$ cat config.mk
export PLATFORM = ihp-sg13g2
export DESIGN_NAME = csa_resolve_seq
export DESIGN_NICKNAME = d
export VERILOG_FILES = /design/src/rtl/csa_resolve_seq.sv
export SDC_FILE = /design/constraint.sdc
export NUM_CORES = 1
export LEC_CHECK = 0
export BUFFER_PORTS_ARGS = -buffer_cell sg13g2_buf_2
export CAP_MARGIN = 20
export CORE_ASPECT_RATIO = 0.9
export CORE_UTILIZATION = 58
export CTS_BUF_LIST = sg13g2_buf_2
export CTS_CLUSTER_DIAMETER = 30
export DETAILED_ROUTE_END_ITERATION = 8
export GPL_ROUTABILITY_DRIVEN = 1
export PLACE_DENSITY = 0.84
export SYNTH_ARGS = -nofsm -noshare
export SYNTH_HDL_FRONTEND = slang
export SYNTH_SLANG_ARGS = --single-unit
$ cat constraint.sdc
create_clock -name clk -period 2.1 [get_ports clk]
set_input_delay 0.105 -clock clk [delete_from_list [all_inputs] [get_ports clk]]
set_output_delay 0.105 -clock clk [all_outputs]
set_load 0.02 [all_outputs]
$ cat src/rtl/csa_resolve_seq.sv
// rtl/csa_resolve_seq.sv - sequential chunked carry-propagate adder resolving a carry-save pair (optional CSA_RESOLVE_ZERO_DET_EN adds out_zero)
module csa_resolve_seq #(
  parameter int WIDTH = 45,
  parameter int CHUNK = 15
) (
  input  logic             clk,
  input  logic             rst,
  input  logic             in_valid,
  output logic             in_ready,
  input  logic [WIDTH-1:0] c,
  input  logic [WIDTH-1:0] s,
  output logic             out_valid,
  input  logic             out_ready,
  output logic [WIDTH-1:0] sum,
`ifdef CSA_RESOLVE_ZERO_DET_EN
  output logic             out_zero,
`endif
  output logic             cout
);

  localparam int NCHUNK = WIDTH / CHUNK;
  localparam int IDXW   = (NCHUNK > 1) ? $clog2(NCHUNK) : 1;
  localparam logic [IDXW-1:0] LAST_IDX = IDXW'(NCHUNK - 1);

  generate
    if (WIDTH % CHUNK != 0) begin : g_width_check
      $error("csa_resolve_seq: WIDTH must be a multiple of CHUNK");
    end
  endgenerate

  typedef enum logic [1:0] {
    IDLE = 2'd0,
    ADD  = 2'd1,
    DONE = 2'd2
  } state_t;

  state_t           state;
  state_t           state_nxt;
  logic [IDXW-1:0]  idx;
  logic [WIDTH-1:0] c_q;
  logic [WIDTH-1:0] s_q;
  logic             carry;
  logic             accept;
  logic             last_chunk;
  logic [31:0]      base;
  logic [CHUNK-1:0] c_chunk;
  logic [CHUNK-1:0] s_chunk;
  logic [CHUNK:0]   chunk_add;
`ifdef CSA_RESOLVE_ZERO_DET_EN
  logic             zero_acc;
`endif

  // Current chunk slice and its ripple add including the registered carry
  always_comb begin
    base       = 32'(idx) * 32'(CHUNK);
    c_chunk    = c_q[base +: CHUNK];
    s_chunk    = s_q[base +: CHUNK];
    chunk_add  = {1'b0, c_chunk} + {1'b0, s_chunk} + {{CHUNK{1'b0}}, carry};
    last_chunk = (idx == LAST_IDX);
  end

  // Next-state and handshake decode; ready/valid are pure functions of state
  always_comb begin
    state_nxt = state;
    in_ready  = 1'b0;
    out_valid = 1'b0;
    accept    = 1'b0;
    case (state)
      IDLE: begin
        in_ready = 1'b1;
        if (in_valid) begin
          accept    = 1'b1;
          state_nxt = ADD;
        end
      end
      ADD: begin
        if (last_chunk) state_nxt = DONE;
      end
      DONE: begin
        out_valid = 1'b1;
        if (out_ready) state_nxt = IDLE;
      end
      default: state_nxt = IDLE;
    endcase
  end

  // State register
  always_ff @(posedge clk) begin
    if (rst) state <= IDLE;
    else     state <= state_nxt;
  end

  // Operand capture, per-chunk add, carry chaining and result registers
  always_ff @(posedge clk) begin
    if (rst) begin
      idx   <= '0;
      carry <= 1'b0;
      c_q   <= '0;
      s_q   <= '0;
      sum   <= '0;
      cout  <= 1'b0;
`ifdef CSA_RESOLVE_ZERO_DET_EN
      zero_acc <= 1'b1;
      out_zero <= 1'b0;
`endif
    end else if (accept) begin
      c_q   <= c;
      s_q   <= s;
      carry <= 1'b0;
      idx   <= '0;
`ifdef CSA_RESOLVE_ZERO_DET_EN
      zero_acc <= 1'b1;
`endif
    end else if (state == ADD) begin
      sum[base +: CHUNK] <= chunk_add[CHUNK-1:0];
      carry              <= chunk_add[CHUNK];
`ifdef CSA_RESOLVE_ZERO_DET_EN
      zero_acc <= zero_acc & (chunk_add[CHUNK-1:0] == '0);
`endif
      if (last_chunk) begin
        cout <= chunk_add[CHUNK];
        idx  <= '0;
`ifdef CSA_RESOLVE_ZERO_DET_EN
        out_zero <= zero_acc & (chunk_add[CHUNK-1:0] == '0);
`endif
      end else begin
        idx <= idx + 1'b1;
      end
    end
  end

endmodule

Word-level counts from Yosys, hierarchy flattened --
Cells that the tools add are included.
Cells by class: muxes and demuxes 10, shift-type cells 4, multipliers 1, reductions and logical operators 5, bitwise logic cells 1, eq/ne operators 6, add/sub/neg operators 4
Operator list (number):
- $shiftx A45 B7 Y15 | 2
- $bwmux W45 | 1
- $shift A15 B34 Y45 const A | 1
- $shiftx A15 B34 Y45 | 1
- $neg A6 Y34 | 1
- $add A15 B15 Y16 | 1
- $add A16 B1 Y16 | 1
- $mux W2 | 4
- $mul A2 B4 Y6 const B | 1
- $ne A2 B2 Y1 const B | 3
- $pmux W2 S3 | 1
- $reduce_and A3 Y1 | 2
- $eq A2 B2 Y1 const B | 2
- $mux W1 | 4
- $add A2 B1 Y2 const B | 1
- $eq A2 B1 Y1 const B | 1
- $logic_not A2 Y1 | 1
- $reduce_and A2 Y1 | 1
- $reduce_or A2 Y1 | 1
- $not A1 Y1 | 1
Storage, ports and cells: bits in registers 141, input port bits 94, word-level logic and storage cells 38, output and inout port bits 48

Longest topological paths before layout --
Gate-level depths: netlist of the first run.
depth in word-level cells 6, gate-level depth with buffers 14, gate-level depth less buffers 9

Least setup slack after synthesis of the first run --
No wires, ideal clock.
path type register to register, start reg idx[0], end reg sum[29], period minus slack after synthesis 1796 ps, arrival time 1664 ps, path buffers 3, data required time 1968 ps, cell stages (with the launch flop) 13, setup time 132 ps, slack 304 ps, cells stage by stage dfrbpq_1 -> buf_8 -> buf_16 -> mux2_1 -> mux2_2 -> xor2_1 -> nand3_1 -> nor4_2 -> o21ai_1 -> a22oi_1 -> buf_8 -> or3_1 -> nand4_1
On the way: word-level cells in the longest chain between the ends 6, elaborated cells between the ends (all ways) 9, classes of those cells add/sub (3); mul (1); shift (4); mux (1)
Ends and longest elaborated chain:
- start, declared | line 39 | logic [IDXW-1:0] idx;
- start signal, assigned | line 127 | idx <= idx + 1'b1;
- $mul A2 B4 Y6 (*) | line 55 | base = 32'(idx) * 32'(CHUNK);
- $shiftx A45 B7 Y15, on equally long branches | line 56, 57
- $add A15 B15 Y16 | line 58 | chunk_add = {1'b0, c_chunk} + {1'b0, s_chunk} + {{CHUNK{1'b0}}, carry};
- $add A16 B1 Y16 | line 58
- $shiftx A15 B34 Y45 | line 115 | sum[base +: CHUNK] <= chunk_add[CHUNK-1:0];
- $bwmux W45 (*) | line 115
- end signal, assigned by index | line 115
- end, declared | line 14 | output logic [WIDTH-1:0] sum,
Every way passes the cells marked *; elsewhere a longest branch is shown, timed or not. A chain may end at the register's enable or synchronous reset.

Worst setup path in the final report of the first run --
start reg idx[0], end reg sum[25]
The elaborated chain is that of the path after synthesis.

==> impl_metrics.ini, run 1 <==
[outcome]
outcome = finished with violations
violations = max-fanout violations

[placement]
place_area_um2 = 16200
gp_congestion = 0.523
dp_cells = 1183
port_buffers = 141
dp_hpwl_um = 23800

[clocking]
clkTransAtPathRegs_ps = 50
cts_made_buffers = 49
cts_tree = done
htreeDepth = 5
cts_root_buf = buf_2
clock_latency_ps = 430
cts_sinks = 141
cts.path.max_buffers = 3

[run]
cap_violations = 0

[global_route]
grt_use_total_pct = 12.7
grt_antenna_before_repair = 0
grt_pass1_wl_um = 52700
grt_pass1_vias = 7611
gr-total-overflow = 0
grt_max_degree = 17

[timing]
drv_slew = 0
hold_viol = 0
clock_skew_ps = 30.0
fmax_ghz = 0.504
fin_crit_sh_pct = 94.4
fanout_violations = 1
max_slew_margin_pct = 85.0
hold_ws_ps = 31.6
finalSetupViolCount = 0
timing.final.crit_period_ps = 1980
worst_pin_slew_ps = 377

[critical_path]
r2r.worst_path.cells = 12
critPathArrivalTime_ps = 2260
critPathRequiredTime_ps = 2380
slowest_stage = dfrbpq_2
path_max_fanout = 8
crit_family = simple AND/OR/NAND/NOR gates
crit_buf_inv = 3
cp.depth = 12
cpPeakStageDelay_ps = 240
cp-end-kind = register
crit_type = reg -> reg
worstPathCellList = buf_8 -> buf_1 -> nor2b_1 -> mux2_1 -> xnor2_1 -> nor3_2 -> nand3_1 -> a21oi_1 -> o21ai_1 -> buf_2 -> and3_1 -> nor3_1
start_kind = register

[routing]
num_vias = 7785
wl_metal4_um = 2670
wl_per_cell_um = 25.6
ant_nets = 0
metal2_length_um = 18500
initialDrtViolationCount = 647
wl_metal3_um = 13200
viasPerCell = 5.79
routed_wl_um = 34500
drc_errors = 0
dr.pass1.iters = 5

[final_layout]
layout.cells.non_filler = 1344
n_antenna_cell = 0
drive_gt1_share_pct = 16.4
area_delta_synth_final_pct = 32.7
layout.nets = 1427
stdcell_area_um2 = 18300

[power_and_ir_drop]
p_leak_nw = 434
totalPowerFinal_w = 0.00577
power.density_nw_per_um2 = 315
ir_worst_vdd_v = 0.00763

[floorplanning]
start_util_pct = 59.3
dieArea_um2 = 35900
tap-cell-count = 0
pin_count = 142
fp.dieH_um = 181
core_area_um2 = 23300
fp.dieW_um = 198
rows = 38

[synthesis]
synthTopCellsByArea = dfrbpq_1, nand2_1, a21oi_1
post_synth_num_cell_types = 36
synth-seq-area-share_pct = 50.0
synth_area_per_cell_um2 = 15.9
yosysTopAreaCell = dfrbpq_1
yosys_warnings = 1
ys_ff_latch = 141
synth_ff_type = dfrbpq_1
synthCells = 869
yosys.area.top_type_share_pct = 50.0
syn-cell-area_um2 = 13800

[hold_path]
min_path_cells = 4
hp-class = in -> reg
==> power by group <==
| group | internal, W | switching, W |
|---|---|---|
| Combinational | 0.000347 | 0.000411 |
| Sequential | 0.00377 | 0.0000541 |
| Clock | 0.000478 | 0.000707 |
==> cells in the mapped netlist, types with 5 or more instances <==
library cell and instances:
nand3b_1 9, xor2_1 8, xnor2_1 18, inv_1 5, nor3_1 26, a22oi_1 9
and2_1 13, buf_1 50, nand2_1 221, and3_1 9, dfrbpq_1 141, a21oi_1 129
o21ai_1 30, mux2_1 45, or3_1 5, buf_8 6, nor2_1 56, nand3_1 27
buf_2 5, nor2b_1 22
==> cells in the final DEF, fill, tap and decap left out, drive strengths merged <==
cell type | synthesis | final
nor2 | 57 | 57
a22oi | 9 | 9
tiehi | 1 | 141
nor2b | 24 | 24
dlygate4sd3 | 0 | 92
or3 | 5 | 5
nand2 | 222 | 222
nand4 | 4 | 4
xnor2 | 18 | 18
dfrbpq | 141 | 141
inv | 6 | 19
nand2b | 3 | 3
or2 | 4 | 4
or4 | 1 | 1
o21ai | 30 | 30
and2 | 13 | 13
and3 | 9 | 9
a221oi | 4 | 4
a21o | 1 | 1
nand3b | 9 | 9
a21oi | 129 | 129
nor4 | 5 | 5
buf | 65 | 295
nand3 | 27 | 27
nor3 | 26 | 26
xor2 | 8 | 8
mux2 | 48 | 48
==> cell type report <==
type                    instances  area, µm²
repair buffers                338       3630
clock buffers                  49        445
multi-input cells             656       6220
fillers                       962       4970
inverters                       6       34.5
flip-flops and latches        141       6910
tie cells                     141       1020
clock inverters                13       70.8
==> repair_timing <==
action | 4_1_cts | 5_1_grt
hold endpoints to repair | 93 | 0
hold buffers | 92 | 0
gates resized for setup | 0 | 13
setup buffers | 2 | 5
pin swaps | 2 | 6
endpoints found under the setup margin | 4 | 20
==> kinds of logic (layout without fill, tap and decap cells) <==
logic type	after synthesis	in the layout	share of synthesized area, %
DFF	141	141	50.0
xor gates and xnor gates	26	26	2.73
buffers and inverters	71	406	5.09
AOI/OAI and AO/OA	173	173	11.7
and+or+nand+nor	409	409	24.1
muxes	48	48	6.34
other	1	141	0.0525
==> metal layers <==
layer / up-vias / part of all wire (%) / global-route usage (%)
Metal1: 3823 / - / -
Metal3: 351 / 38 / 17.3
Metal2: 3601 / 54 / 34.6
Metal5: - / 0.21 / 0
Metal4: 10 / 7.7 / 0.772
==> sequential cells by signal, summed over array words and instances (netlist names) <==
signal and cells:
c_q 45, s_q 45, sum 45, idx 2
state 2, carry 1, cout 1
==> worst min-delay path, delay by kind of cell <==
kind | cells | cell delay (ps)
AO/OA/AOI/OAI | 2 | 160
buffers and inverters | 1 | 70
AND/OR/NAND/NOR | 1 | 80
==> path summary, 6_finish.rpt <==
check | slack (ps) | from | to
setup reg to reg | 120 | idx[0]$_SDFFE_PP0P_ | sum[25]$_SDFFE_PP0P_
hold / removal | 30 | in_valid | carry$_SDFFE_PP0P_
hold reg to reg | 300 | sum[9]$_SDFFE_PP0P_ | sum[9]$_SDFFE_PP0P_
setup / recovery | 120 | idx[0]$_SDFFE_PP0P_ | sum[25]$_SDFFE_PP0P_
==> stage by stage <==
stage               util, %  setup slack [ps]  setup TNS (ps)
global placement       69.6               132               0
floorplan                 -               304               0
detailed placement     69.6             -9.00           -9.00
global route           78.7             -3.86           -3.86
finish                 78.7               117               0
CTS                    78.3              58.0               0
No activity file was read; power rests on OpenSTA's default activity.
==> inputs of run 2 (changes only) <==
CELL_PAD_IN_SITES_DETAIL_PLACEMENT = 0   (was not set)
CELL_PAD_IN_SITES_GLOBAL_PLACEMENT = 2   (was not set)
CORE_UTILIZATION = 38   (was 58)
PLACE_DENSITY = not set   (was 0.84)
PLACE_DENSITY_LB_ADDON = 0.1   (was not set)
==> impl_metrics.ini, run 2 (synthesis gave the netlist of run 1 again) <==
[placement]
port_buffers = 141
dp_hpwl_um = 26700
dp_slack_ps = 92.9
gp_congestion = 0.504

[clocking]
cts_tree = done
cts.path.max_buffers = 3
cts_root_buf = buf_2
cts_made_buffers = 49
cts_sinks = 141
clock_latency_ps = 430
htreeDepth = 5
clkTransAtPathRegs_ps = 60

[routing]
ant_nets = 0
routed_wl_um = 33800
initialDrtViolationCount = 311
wl_per_cell_um = 24.9
drc_errors = 0
wl_metal4_um = 284
wl_metal3_um = 15400
dr.pass1.iters = 4
metal2_length_um = 18100
viasPerCell = 5.21
num_vias = 7078

[critical_path]
crit_buf_inv = 4
crit_type = reg -> reg
crit_family = simple AND/OR/NAND/NOR gates
cpPeakStageDelay_ps = 210
cp-end-kind = register
critPathArrivalTime_ps = 2280
start_kind = register
path_max_fanout = 8
slowest_stage = dfrbpq_1
worstPathCellList = buf_8 -> buf_1 -> mux2_1 -> mux2_2 -> xor2_1 -> nand4_1 -> nor4_1 -> o21ai_1 -> a22oi_1 -> buf_2 -> buf_2 -> nand3b_1 -> nand3_1
critPathRequiredTime_ps = 2410
path_common_cell = buf_2

[hold_path]
hp-class = in -> reg

[timing]
finalSetupViolCount = 0
fmax_ghz = 0.509
setup_tns_ps = 0
max_slew_margin_pct = 87.1
worst_slack_ps = 136
fin_crit_sh_pct = 93.5
hold_viol = 0
rsz0062_at_grt = false
fanout_violations = 1
drv_slew = 0
worst_pin_slew_ps = 322
timing.final.crit_period_ps = 1960
clock_skew_ps = 17.7

[global_route]
grt_antenna_before_repair = 0
grt_max_degree = 17
grt_pass1_vias = 7546
gr-total-overflow = 0
grt_use_total_pct = 8.73
grt_pass1_wl_um = 50400

[final_layout]
area_delta_synth_final_pct = 34.4
mostFrequentLayoutCells = nand2_1, buf_2, dfrbpq_1, tiehi, a21oi_1
layout.nets = 1441
n_antenna_cell = 0
reg_top3 = c_q x45, s_q x45, sum x45
layout_commonest_cell = nand2_1
drive_gt1_share_pct = 16.6

[floorplanning]
pin_count = 142
fp.dieW_um = 236
tap-cell-count = 0
rows = 47
fp.dieH_um = 216
start_util_pct = 38.8
dieArea_um2 = 51000
core_area_um2 = 35600

[run]
cap_violations = 0

[power_and_ir_drop]
p_leak_nw = 1150
power.density_nw_per_um2 = 310
ir_worst_vdd_v = 0.00411
totalPowerFinal_w = 0.00576

[outcome]
violations = max-fanout violations
outcome = finished with violations
## run 2: what timing repair did
action / in CTS / in global routing
setup buffers: 0 / 6
hold buffers: 100 / 0
hold endpoints to repair: 94 / 0
resized for setup: 0 / 10
setup endpoints to repair: 0 / 24
## run 2: layer usage
| metal | vias to the layer above | global-route usage [%] | part of all wire (%) |
|---|---|---|---|
| Metal1 | 3859 | - | - |
| Metal2 | 3173 | 20.8 | 54 |
| Metal3 | 44 | 14.7 | 46 |
| Metal4 | 2 | 0 | 0.84 |
| Metal5 | - | 0 | 0.044 |
## run 2: through the flow
step | cells | area, µm² | utilization (%) | hold slack [ps]
after floorplan | 1009 | 14800 | - | 211
after global placement | 1190 | 16300 | 45.8 | 281
after detailed placement | 1190 | 16300 | 45.8 | 279
after CTS | 1352 | 18500 | 51.8 | 181
after global routing | 1358 | 18600 | 52.1 | 131
final | 1358 | 18600 | 52.1 | 213
## run 2: layout make-up
class | instances | area, µm²
clock buffers | 49 | 445
clock inverters | 13 | 70.8
fillers | 2108 | 17100
inverters | 6 | 34.5
multi-input cells | 656 | 6230
flip-flops and latches | 141 | 6910
tie cells | 141 | 1020
repair buffers | 352 | 3860
## run 2: report_power, final
part	internal (W)	switching, W
clock network	0.000478	0.000703
registers	0.00377	0.0000529
logic	0.000358	0.000398
total	0.00461	0.00115
## run 2: worst paths after layout
| check | start | to | slack, ps | cells past startpoint |
|---|---|---|---|---|
| hold / removal | s[6] | s_q[6]$_SDFFE_PP0P_ | 210 | 4 |
| hold reg to reg | sum[15]$_SDFFE_PP0P_ | sum[15]$_SDFFE_PP0P_ | 300 | 2 |
| setup reg to reg | idx[0]$_SDFFE_PP0P_ | sum[13]$_SDFFE_PP0P_ | 140 | 13 |
| setup / recovery | idx[0]$_SDFFE_PP0P_ | sum[13]$_SDFFE_PP0P_ | 140 | 13 |
## run 2: worst reg2reg max path: stages (launching register included)
cell and delay [ps]:
dfrbpq_1 210, buf_8 100, buf_1 120, mux2_1 190, mux2_2 180, xor2_1 150
nand4_1 150, nor4_1 160, o21ai_1 80, a22oi_1 120, buf_2 130, buf_2 110
nand3b_1 90, nand3_1 80
==> inputs of run 3 (changes only) <==
BUFFER_PORTS_ARGS = not set   (was -buffer_cell sg13g2_buf_2)
CORE_UTILIZATION = 42   (was 38)
DONT_BUFFER_PORTS = 1   (was not set)
REMOVE_ABC_BUFFERS = 1   (was not set)
SKIP_LAST_GASP = 1   (was not set)
==> impl_metrics.ini, run 3 (synthesis gave the netlist of run 1 again) <==
[hold_path]
hp-class = in -> reg
hp-start = rst

[critical_path]
reg2reg_from = idx[0]$_SDFFE_PP0P_
reg2reg_slack_ps = 140
crit_type = reg -> reg
critPathArrivalTime_ps = 2240
path_max_fanout = 8
start_kind = register
critPathRequiredTime_ps = 2380
cp-startpoint = idx[0]$_SDFFE_PP0P_
cp-end-kind = register

[floorplanning]
pin_count = 142
rows = 45
start_util_pct = 42.6
fp.dieH_um = 207
fp.dieW_um = 226
core_area_um2 = 32400
tap-cell-count = 0
dieArea_um2 = 46800

[routing]
num_vias = 6992
wl_per_cell_um = 24.8
viasPerCell = 5.45
dr.pass1.iters = 4
routed_wl_um = 31800
initialDrtViolationCount = 225
drc_errors = 0
ant_nets = 0

[global_route]
grt_max_degree = 98
grt_antenna_before_repair = 0
grt_use_total_pct = 8.94
gr-total-overflow = 0
grt_pass1_vias = 7275
grt_pass1_wl_um = 48800

[final_layout]
multi_input_area_um2 = 6210
drive_gt1_share_pct = 6.86
mostFrequentLayoutCells = nand2_1, dlygate4sd3_1, tiehi, dfrbpq_1, a21oi_1
post-route-util_pct = 57.2
area_delta_synth_final_pct = 34.1
seq_area_um2 = 6910
layout.nets = 1365
n_antenna_cell = 0
reg_top3 = c_q x45, s_q x45, sum x45
n_fill_cell = 1773
layout_commonest_cell = nand2_1

[clocking]
cts_root_buf = buf_2
clock_latency_ps = 440
htreeDepth = 5
cts_made_buffers = 49
cts_sinks = 141
clkTransAtPathRegs_ps = 60
cts.path.max_buffers = 3
cts_tree = done

[timing]
clock_skew_ps = 25.5
worst_pin_slew_ps = 324
finalSetupViolCount = 0
hold_ws_ps = -58.7
fanout_violations = 1
hold_viol = 8
timing.final.crit_period_ps = 1960
drv_slew = 0
fin_crit_sh_pct = 93.2
fmax_ghz = 0.511
worst_slack_ps = 143
max_slew_margin_pct = 87.1

[power_and_ir_drop]
power.density_nw_per_um2 = 310
p_clk_share_pct = 20.4
intPower_w = 0.00464
ir_worst_vdd_v = 0.00633
power_frac_comb_pct = 12.7
seqPwrFrac_pct = 66.9
power.switching_w = 0.00110
switching_share_pct = 19.2
p_leak_nw = 981

[placement]
dp_hpwl_um = 22800
dp_slack_ps = -75.6
gp_congestion = 0.524
port_buffers = 0

[outcome]
violations = negative hold slack, max-fanout violations
outcome = finished with violations

[run]
cap_violations = 0
run 3: cell count changes in the layout (fill, tap and decap cells not counted), sizes merged:
| cell | previous run | this run |
|---|---|---|
| buf | 301 | 140 |
| dlygate4sd3 | 100 | 185 |
run 3: final cells by class:
class	instances	share of cell area, %
Clock inverter	13	0.382
Clock buffer	49	2.40
Tie cell	141	5.52
Inverter	6	0.186
Sequential cell	141	37.3
Timing Repair Buffer	276	20.7
Multi-Input combinational cell	656	33.5
run 3: path summary, 6_finish.rpt:
path / to / depth (start not counted)
worst min-delay path: sum[14]$_SDFFE_PP0P_ / 3
worst max register to register: sum[40]$_SDFFE_PP0P_ / 12
worst max-delay path: sum[40]$_SDFFE_PP0P_ / 12
worst min register to register: carry$_SDFFE_PP0P_ / 2
run 3: per-layer routing:
metal | vias to the layer above | wire length (µm) | track usage, %
Metal5 | - | 4 | 0
Metal2 | 3185 | 16800 | 21.6
Metal4 | 2 | 917 | 0.447
Metal1 | 3697 | - | -
Metal3 | 108 | 14100 | 14.5
run 3: worst max-delay path: stages, from the launching register on:
cell      delay, ps
dfrbpq_2        210
buf_8            90
buf_4           100
mux2_1          140
mux2_1          150
nand2_1          90
a21oi_1         190
nand3_1         220
a21oi_2         160
o21ai_1         170
buf_1           110
and3_1           70
nor3_1          100
run 3: repair_timing:
action                                  in CTS  in global routing
setup buffers                                3                  8
hold buffers                               185                  0
endpoints found under the hold margin      121                  0
resized for setup                            0                 14
endpoints found under the setup margin       7                 20
pin swaps                                    1                  9
run 3: metrics by stage:
step / total power [W] / setup TNS (ps) / cells / instance area, µm²
after floorplan: 0.00423 / -7220 / 944 / 14200
after global placement: 0.00438 / -64.4 / 1020 / 14800
after detailed placement: 0.00440 / -226 / 1020 / 14800
after CTS: 0.00574 / 0 / 1270 / 18400
after global routing: 0.00597 / -0.544 / 1282 / 18500
final: 0.00575 / 0 / 1282 / 18500
run 3: power groups by stage:
stage | logic, W | registers [W] | clock network (W)
floorplan | 0.000339 | 0.00389 | 0
global placement | 0.000482 | 0.00390 | 0
detailed placement | 0.000492 | 0.00390 | 0
CTS | 0.000713 | 0.00384 | 0.00119
global route | 0.000801 | 0.00384 | 0.00132
finish | 0.000730 | 0.00384 | 0.00117
